<file path="src/rtl/arb_mux.sv">
// ============================================================================
// Module   : arb_mux
// Purpose  : N-channel arbitrated multiplexer with a registered output stage.
//            One valid channel is granted per cycle (round-robin or fixed
//            priority). The selected word is held in the output register until
//            the consumer accepts it, together with the index of its source.
// Ports    : clk        - clock, rising edge
//            reset      - synchronous, active-high reset
//            in_valid   - per-channel request (bit i = channel i)
//            in_data    - channel i data at [i*WIDTH +: WIDTH]
//            in_ready   - one-hot (or zero) grant back to the channels
//            out_valid  - output register holds an unconsumed word
//            out_data   - registered selected word
//            out_sel    - index of the channel that supplied out_data
//            out_ready  - consumer accepts when out_valid & out_ready
// Revision : 1.0 - initial release
// ============================================================================
`default_nettype none

module arb_mux #(
    parameter int WIDTH = 32,
    parameter int NCH   = 4,
    parameter int SELW  = (NCH > 1) ? $clog2(NCH) : 1,
    parameter int RR    = 1
) (
    input  logic                 clk,
    input  logic                 reset,
    input  logic [NCH-1:0]       in_valid,
    input  logic [NCH*WIDTH-1:0] in_data,
    output logic [NCH-1:0]       in_ready,
    output logic                 out_valid,
    output logic [WIDTH-1:0]     out_data,
    output logic [SELW-1:0]      out_sel,
    input  logic                 out_ready
);

    // After reset the pointer sits on the last channel so that the search
    // begins at channel 0.
    localparam logic [SELW-1:0] C_LAST_RST = SELW'(NCH - 1);

    logic             r_out_valid;
    logic [WIDTH-1:0] r_out_data;
    logic [SELW-1:0]  r_out_sel;
    logic [SELW-1:0]  r_last;

    logic             w_load;
    logic [SELW-1:0]  w_start;
    logic             w_found;
    logic [SELW-1:0]  w_winner;
    logic             w_xfer;

    // The output register can take a new word when empty or being drained.
    assign w_load = ~r_out_valid | out_ready;

    // First channel examined by the search.
    generate
        if (RR != 0) begin : g_rr_start
            assign w_start = (r_last == C_LAST_RST) ? '0 : (r_last + SELW'(1));
        end else begin : g_fixed_start
            assign w_start = '0;
        end
    endgenerate

    // Circular search from w_start; the first valid channel wins. Only the
    // request vector and pointer feed this, never the data.
    always_comb begin
        int              w_pos;
        logic [SELW-1:0] w_idx;
        w_found  = 1'b0;
        w_winner = '0;
        w_pos    = 0;
        w_idx    = '0;
        for (int k = 0; k < NCH; k++) begin
            w_pos = int'(w_start) + k;
            if (w_pos >= NCH) begin
                w_pos = w_pos - NCH;
            end
            w_idx = SELW'(w_pos);
            if (!w_found && in_valid[w_idx]) begin
                w_found  = 1'b1;
                w_winner = w_idx;
            end
        end
    end

    // No grant while reset is high so no handshake completes on that edge.
    assign w_xfer = w_load & w_found & ~reset;

    always_comb begin
        in_ready = '0;
        if (w_xfer) begin
            in_ready[w_winner] = 1'b1;
        end
    end

    always_ff @(posedge clk) begin
        if (reset) begin
            r_out_valid <= 1'b0;
            r_out_data  <= '0;
            r_out_sel   <= '0;
            r_last      <= C_LAST_RST;
        end else if (w_xfer) begin
            // Covers simultaneous accept + new word: overwrite, no bubble.
            r_out_valid <= 1'b1;
            r_out_data  <= in_data[int'(w_winner)*WIDTH +: WIDTH];
            r_out_sel   <= w_winner;
            if (RR != 0) begin
                r_last <= w_winner;
            end
        end else if (out_ready) begin
            // Drained with nothing new: data and index are left as they were.
            r_out_valid <= 1'b0;
        end
    end

    assign out_valid = r_out_valid;
    assign out_data  = r_out_data;
    assign out_sel   = r_out_sel;

endmodule

`default_nettype wire
</file>
<file path="config.mk">
export PLATFORM = ihp-sg13g2
export DESIGN_NAME = arb_mux
export DESIGN_NICKNAME = d
export VERILOG_FILES = /design/src/rtl/arb_mux.sv
export SDC_FILE = /design/constraint.sdc
export NUM_CORES = 1
export LEC_CHECK = 0
export BUFFER_PORTS_ARGS = -buffer_cell sg13g2_buf_2
export CAP_MARGIN = 20
export CELL_PAD_IN_SITES_DETAIL_PLACEMENT = 0
export CELL_PAD_IN_SITES_GLOBAL_PLACEMENT = 2
export CORE_ASPECT_RATIO = 1.4
export CORE_UTILIZATION = 28
export CTS_BUF_LIST = sg13g2_buf_16
export CTS_CLUSTER_DIAMETER = 100
export DETAILED_ROUTE_END_ITERATION = 12
export GPL_TIMING_DRIVEN = 0
export PLACE_DENSITY = 0.93
export SLEW_MARGIN = 20
export SYNTH_ARGS = -nofsm -noshare
export SYNTH_HDL_FRONTEND = slang
export SYNTH_SLANG_ARGS = --single-unit
</file>
<file path="constraint.sdc">
create_clock -name clk -period 2.25 [get_ports clk]
set_input_delay 0.3375 -clock clk [delete_from_list [all_inputs] [get_ports clk]]
set_output_delay 0.3375 -clock clk [all_outputs]
set_load 0.01 [all_outputs]
</file>
## Word-level counts from Yosys, hierarchy flattened

Index checks and enable logic that the tools add are counted.

| storage, ports and cells | value |
|---|---|
| output and inout port bits | 39 |
| logic and storage cells | 63 |
| register bits | 37 |
| input port bits | 135 |

| cells by class | value |
|---|---|
| mux-type cells | 26 |
| add/sub/neg operators | 8 |
| shift operators | 1 |
| reduce and logical (&&, ||, !) cells | 8 |
| bitwise operators | 5 |
| order comparisons | 10 |
| equality and inequality tests | 1 |

Operator list:

| cell | number |
|---|---|
| indexed part select 128 x 8 -> 32 bit | 1 |
| two-way mux 2 bit | 9 |
| < comparator 2 x 3 -> 1 bit (second input constant) | 5 |
| two-way mux 1 bit | 11 |
| >= comparator 3 bit (second input constant) | 3 |
| binary-select mux 1 bit (select 2 bit) | 4 |
| subtractor 2 x 1 -> 2 bit (second input constant) | 4 |
| adder 2 x 2 -> 3 bit (second input constant) | 2 |
| logical AND 1 bit | 4 |
| two-way mux 4 bit | 1 |
| adder 2 x 1 -> 3 bit (second input constant) | 1 |
| >= comparator 2 x 3 -> 1 bit (second input constant) | 1 |
| zero test 1 bit | 3 |
| adder 2 x 1 -> 2 bit (second input constant) | 1 |
| bitwise AND 1 bit | 2 |
| demux 1 bit (select 2 bit) | 1 |
| equality test 2 bit (second input constant) | 1 |
| >= comparator 2 x 1 -> 1 bit (second input constant) | 1 |
| NOT 1 bit | 2 |
| nonzero test 2 bit | 1 |
| OR 1 bit | 1 |

## Depth between registers and ports, before layout

| logic depth | value |
|---|---|
| depth after elaboration | 21 |
| depth in mapped cells | 9 |
| depth with buffers taken out | 6 |

## Worst setup path before layout

Ideal clock, no wire load.

| timing path | value |
|---|---|
| path kind | input -> output |
| start point | in out_ready |
| end point | out in_ready[1] |
| required time | 1913 ps |
| buffers on the path | 1 |
| data arrival time | 1034 ps |
| path slack | 879 ps |
| stages | 6 |
| cells stage by stage | nand2b_1 -> nor2b_2 -> nand2_2 -> nor2_2 -> buf_2 -> and2_1 |

| between the ends | value |
|---|---|
| word-level cells in the longest chain between the ends | 4 |

Ends and longest elaborated chain:

| item | line | source |
|---|---|---|
| start: declaration | 34 | `input logic out_ready` |
| OR 1 bit | 53 | `assign w_load = ~r_out_valid \| out_ready;` |
| bitwise AND 1 bit (2 in a row) | 87 | `assign w_xfer = w_load & w_found & ~reset;` |
| two-way mux 4 bit | 91 | `if (w_xfer) begin` |
| end: declaration | 30 | `output logic [NCH-1:0] in_ready,` |

Every way passes these cells.

## Worst setup path in the final report

| timing path | value |
|---|---|
| start point | in in_valid[3] |
| end point | out in_ready[2] |

| between the ends | value |
|---|---|
| word-level cells in the longest chain between the ends | 17 |
| elaborated cells between the ends (all ways) | 30 |
| those cells by class | order compare: 2; mux: 19; bitwise: 2; reduce/logical: 7 |

Ends and longest elaborated chain:

| item | line | source |
|---|---|---|
| start: declaration | 28 | `input logic [NCH-1:0] in_valid,` |
| binary-select mux 1 bit (select 2 bit) | 79 | `if (!w_found && in_valid[w_idx]) begin` |
| two-way mux 1 bit (not written as such) | 79 |  |
| two-way mux 1 bit | 79 |  |
| zero test 1 bit | 79 |  |
| logical AND 1 bit | 79 |  |
| two-way mux 1 bit | 79 |  |
| zero test 1 bit | 79 |  |
| logical AND 1 bit | 79 |  |
| two-way mux 1 bit | 79 |  |
| zero test 1 bit | 79 |  |
| logical AND 1 bit | 79 |  |
| two-way mux 2 bit | 79 |  |
| < comparator 2 x 3 -> 1 bit (not written as such) / >= comparator 2 x 1 -> 1 bit (equally long branches) | 92 | `in_ready[w_winner] = 1'b1;` |
| logical AND 1 bit (not written as such) | 92 |  |
| two-way mux 1 bit (not written as such) | 92 |  |
| demux 1 bit (select 2 bit) | 92 |  |
| two-way mux 4 bit (*) | 91 |  |

Every way passes the cells marked *; elsewhere a longest branch is shown, timed or not. The select of a mux whose other input is x is not followed.

==> results.toml <==
[outcome]
status = "complete, no violations"

[drt]
drtAntennaViolNets = 0
drtPass1Iterations = 4
vias_per_cell = 5.03
drtIter0Drc = 73
num_vias = 2466
wl_per_cell_um = 27.2
routed_wl_um = 13300
post-route-drc-count = 0

[synthesis]
synth_comb_area_leader = "multiplexers"
yosysSeqAreaShare = 0.413
synth-simple-area-share = 0.160
synth_mux_area_frac = 0.265
ys.flop_type = "dfrbpq_1"
syn_area_um2 = 4390
synth_area_leaders = "dfrbpq_1, mux2_1, nand2_1, a22oi_1, buf_8"
synthCells = 253
syn_avg_cell_area_um2 = 17.3
yosys_register_bits = 37
synth-xor-area-share = 0
yosysTopAreaCell = "dfrbpq_1"
yosysWarnings = 1
synth_common_cells = "mux2_1, nand2_1, dfrbpq_1"
synth_compound_area_frac = 0.104
synth_top_area_frac = 0.413
synth_cell_types = 24

[power_and_ir_drop]
power_density_nw_per_um2 = 349
leakage_nw = 563
p_total_mw = 2.36
peakVddDrop_mv = 7.03

[die]
die_area_um2 = 25800
start_util = 0.291
die_h_um = 183
fp.dieW_um = 141
tapCellCount = 0
rows = 38
ios = 174
core_region_area_um2 = 15100

[timing]
maxSlewViolCount = 0
period_share = 0.903
drv_fanout = 0
final-setup-viol-count = 0
hold_viol_final = 0
rsz0062_at_grt = "no"
tns_ns = 0
final.setup_skew_ns = 0.00368
max_freq_ghz = 0.492
relSlewSlack = 0.893
fin_crit_ns = 2.03
worst_slew_pin_slew_ns = 0.270

[clock_network]
cts_buffers = 9
cts_max_path_buffers = 2
cts.sink_count = 37
cts-root-buf = "buf_16"
path_clk_slew_ns = 0.02
clkLatencyLatePin_ns = 0.16
htree_levels = 3
cts_tree = "built"
post-cts-setup-buffers = 0

[worst_setup_path]
cp.required_ns = 1.91
cp-start-kind = "input pin"
cp-endpoint = "in_ready[2]"
critPathSlowestCell = "buf_1"
critPathMaxFanout = 8
reg2reg_slack_ns = 0.64
cp_common_cell = "buf_2"
crit_type = "in2out"
critical_path.startpoint = "in_valid[3]"
r2r-end = "out_data[5]$_SDFFE_PP0P_"
path_cells = "buf_2 > nor2b_1 > o21ai_1 > nand3_1 > buf_4 > buf_8 > buf_2 > buf_8 > buf_1 > nor3_1 > buf_2"
cp-end-kind = "output port"
crit_arrival_ns = 1.69
worst_path_largest_cell_delay_ns = 0.18
rr_worst_depth = 11
r2r_start = "r_last[0]$_SDFFE_PP1P_"

[flow_run]
maxCapViolCount = 0

[global_routing]
grt-ovfl-total = 0
grt_pass1_vias = 2667
grt_pass1_wl_um = 18900
grt_max_degree = 11
grtUsageTotal = 0.0687
antenna_found_initial = 0

[hold_path]
hold_path.class = "reg2reg"

[place]
io_buffers = 173
dp_hpwl_um = 11300
gp_congestion = 0.564

[final_layout]
drive_gt1_frac = 0.414
nFillCells = 957
fin_nets = 624
area_growth_syn_to_layout_pct = 54.1
num_antenna_cells = 0
cell usage in the layout (no fill, tap or decap), types with 6 or more instances in the layout:
master / Yosys / routed
nor2_1: 6 / 6
buf_1: 3 / 18
buf_2: 6 / 180
a22oi_1: 32 / 32
dfrbpq_1: 37 / 37
tiehi: 1 / 37
buf_16: 0 / 9
mux2_1: 64 / 64
nand2_1: 64 / 64
routing by layer:
metal   GRT usage  routed length [um]  up-vias
Metal1          -                   -     1365
Metal2      0.178                7680     1077
Metal3      0.105                5520       24
Metal4          0                 114        0
Metal5          0                   0        -
state kept, by name, summed over array words and instances, names as in the netlist:
| name | cells |
|---|---|
| out_data | 32 |
| out_sel | 2 |
| out_valid | 1 |
| r_last | 2 |
worst min-delay path by stage:
stage / startpoint / end / cells after the start
2_1_floorplan: r_last[1]$_SDFFE_PP1P_ / r_last[1]$_SDFFE_PP1P_ / 2
3_3_place_gp: out_valid$_SDFFE_PP0P_ / out_valid$_SDFFE_PP0P_ / 2
3_5_place_dp: out_valid$_SDFFE_PP0P_ / out_valid$_SDFFE_PP0P_ / 2
4_1_cts: reset / out_valid$_SDFFE_PP0P_ / 2
5_1_grt: reset / out_valid$_SDFFE_PP0P_ / 2
6_report: out_valid$_SDFFE_PP0P_ / out_valid$_SDFFE_PP0P_ / 2
kinds of logic after synthesis:
group | after synthesis
and+or+nand+nor | 89
muxes | 64
AOI/OAI and AO/OA | 43
DFF | 37
buffers and inverters | 19
other | 1
stage by stage:
stage	hold slack [ns]	instances	area (um2)	util	setup slack [ns]
after detailed placement	0.306	477	6330	0.419	0.0985
after CTS	0.311	489	6750	0.447	0.0955
after global placement	0.302	462	6220	0.412	0.546
after global routing	0.306	490	6760	0.448	0.0958
final	0.309	490	6760	0.448	0.218
after floorplan	0.309	289	4650	-	0.879
final cells by class:
cell class / count / area [um2] / share of cell area
flip-flops and latches: 37 / 1810 / 0.268
clock inverters: 3 / 16.3 / 0.00241
repair buffers: 189 / 1690 / 0.250
inverters: 2 / 10.9 / 0.00161
tie cells: 37 / 269 / 0.0397
clock buffers: 9 / 408 / 0.0604
plain buffers: 17 / 238 / 0.0351
multi-input cells: 196 / 2320 / 0.343
worst max-delay path, delay by kind of cell:
kind / cells / cell delay [ns]
buffers and inverters: 7 / 0.87
AOI/OAI and AO/OA: 1 / 0.10
and+or+nand+nor: 3 / 0.38
power by group:
| part | internal (mW) | switching [mW] |
|---|---|---|
| registers | 1.00 | 0.0284 |
| clock network | 0.584 | 0.220 |
| logic | 0.296 | 0.226 |
| total | 1.88 | 0.474 |
timing repair:
| action | CTS | global route |
|---|---|---|
| gates resized for setup | 0 | 1 |
| setup endpoints to repair | 0 | 1 |
| hold buffers | 0 | 0 |
No activity file was read; power rests on OpenSTA's default activity.
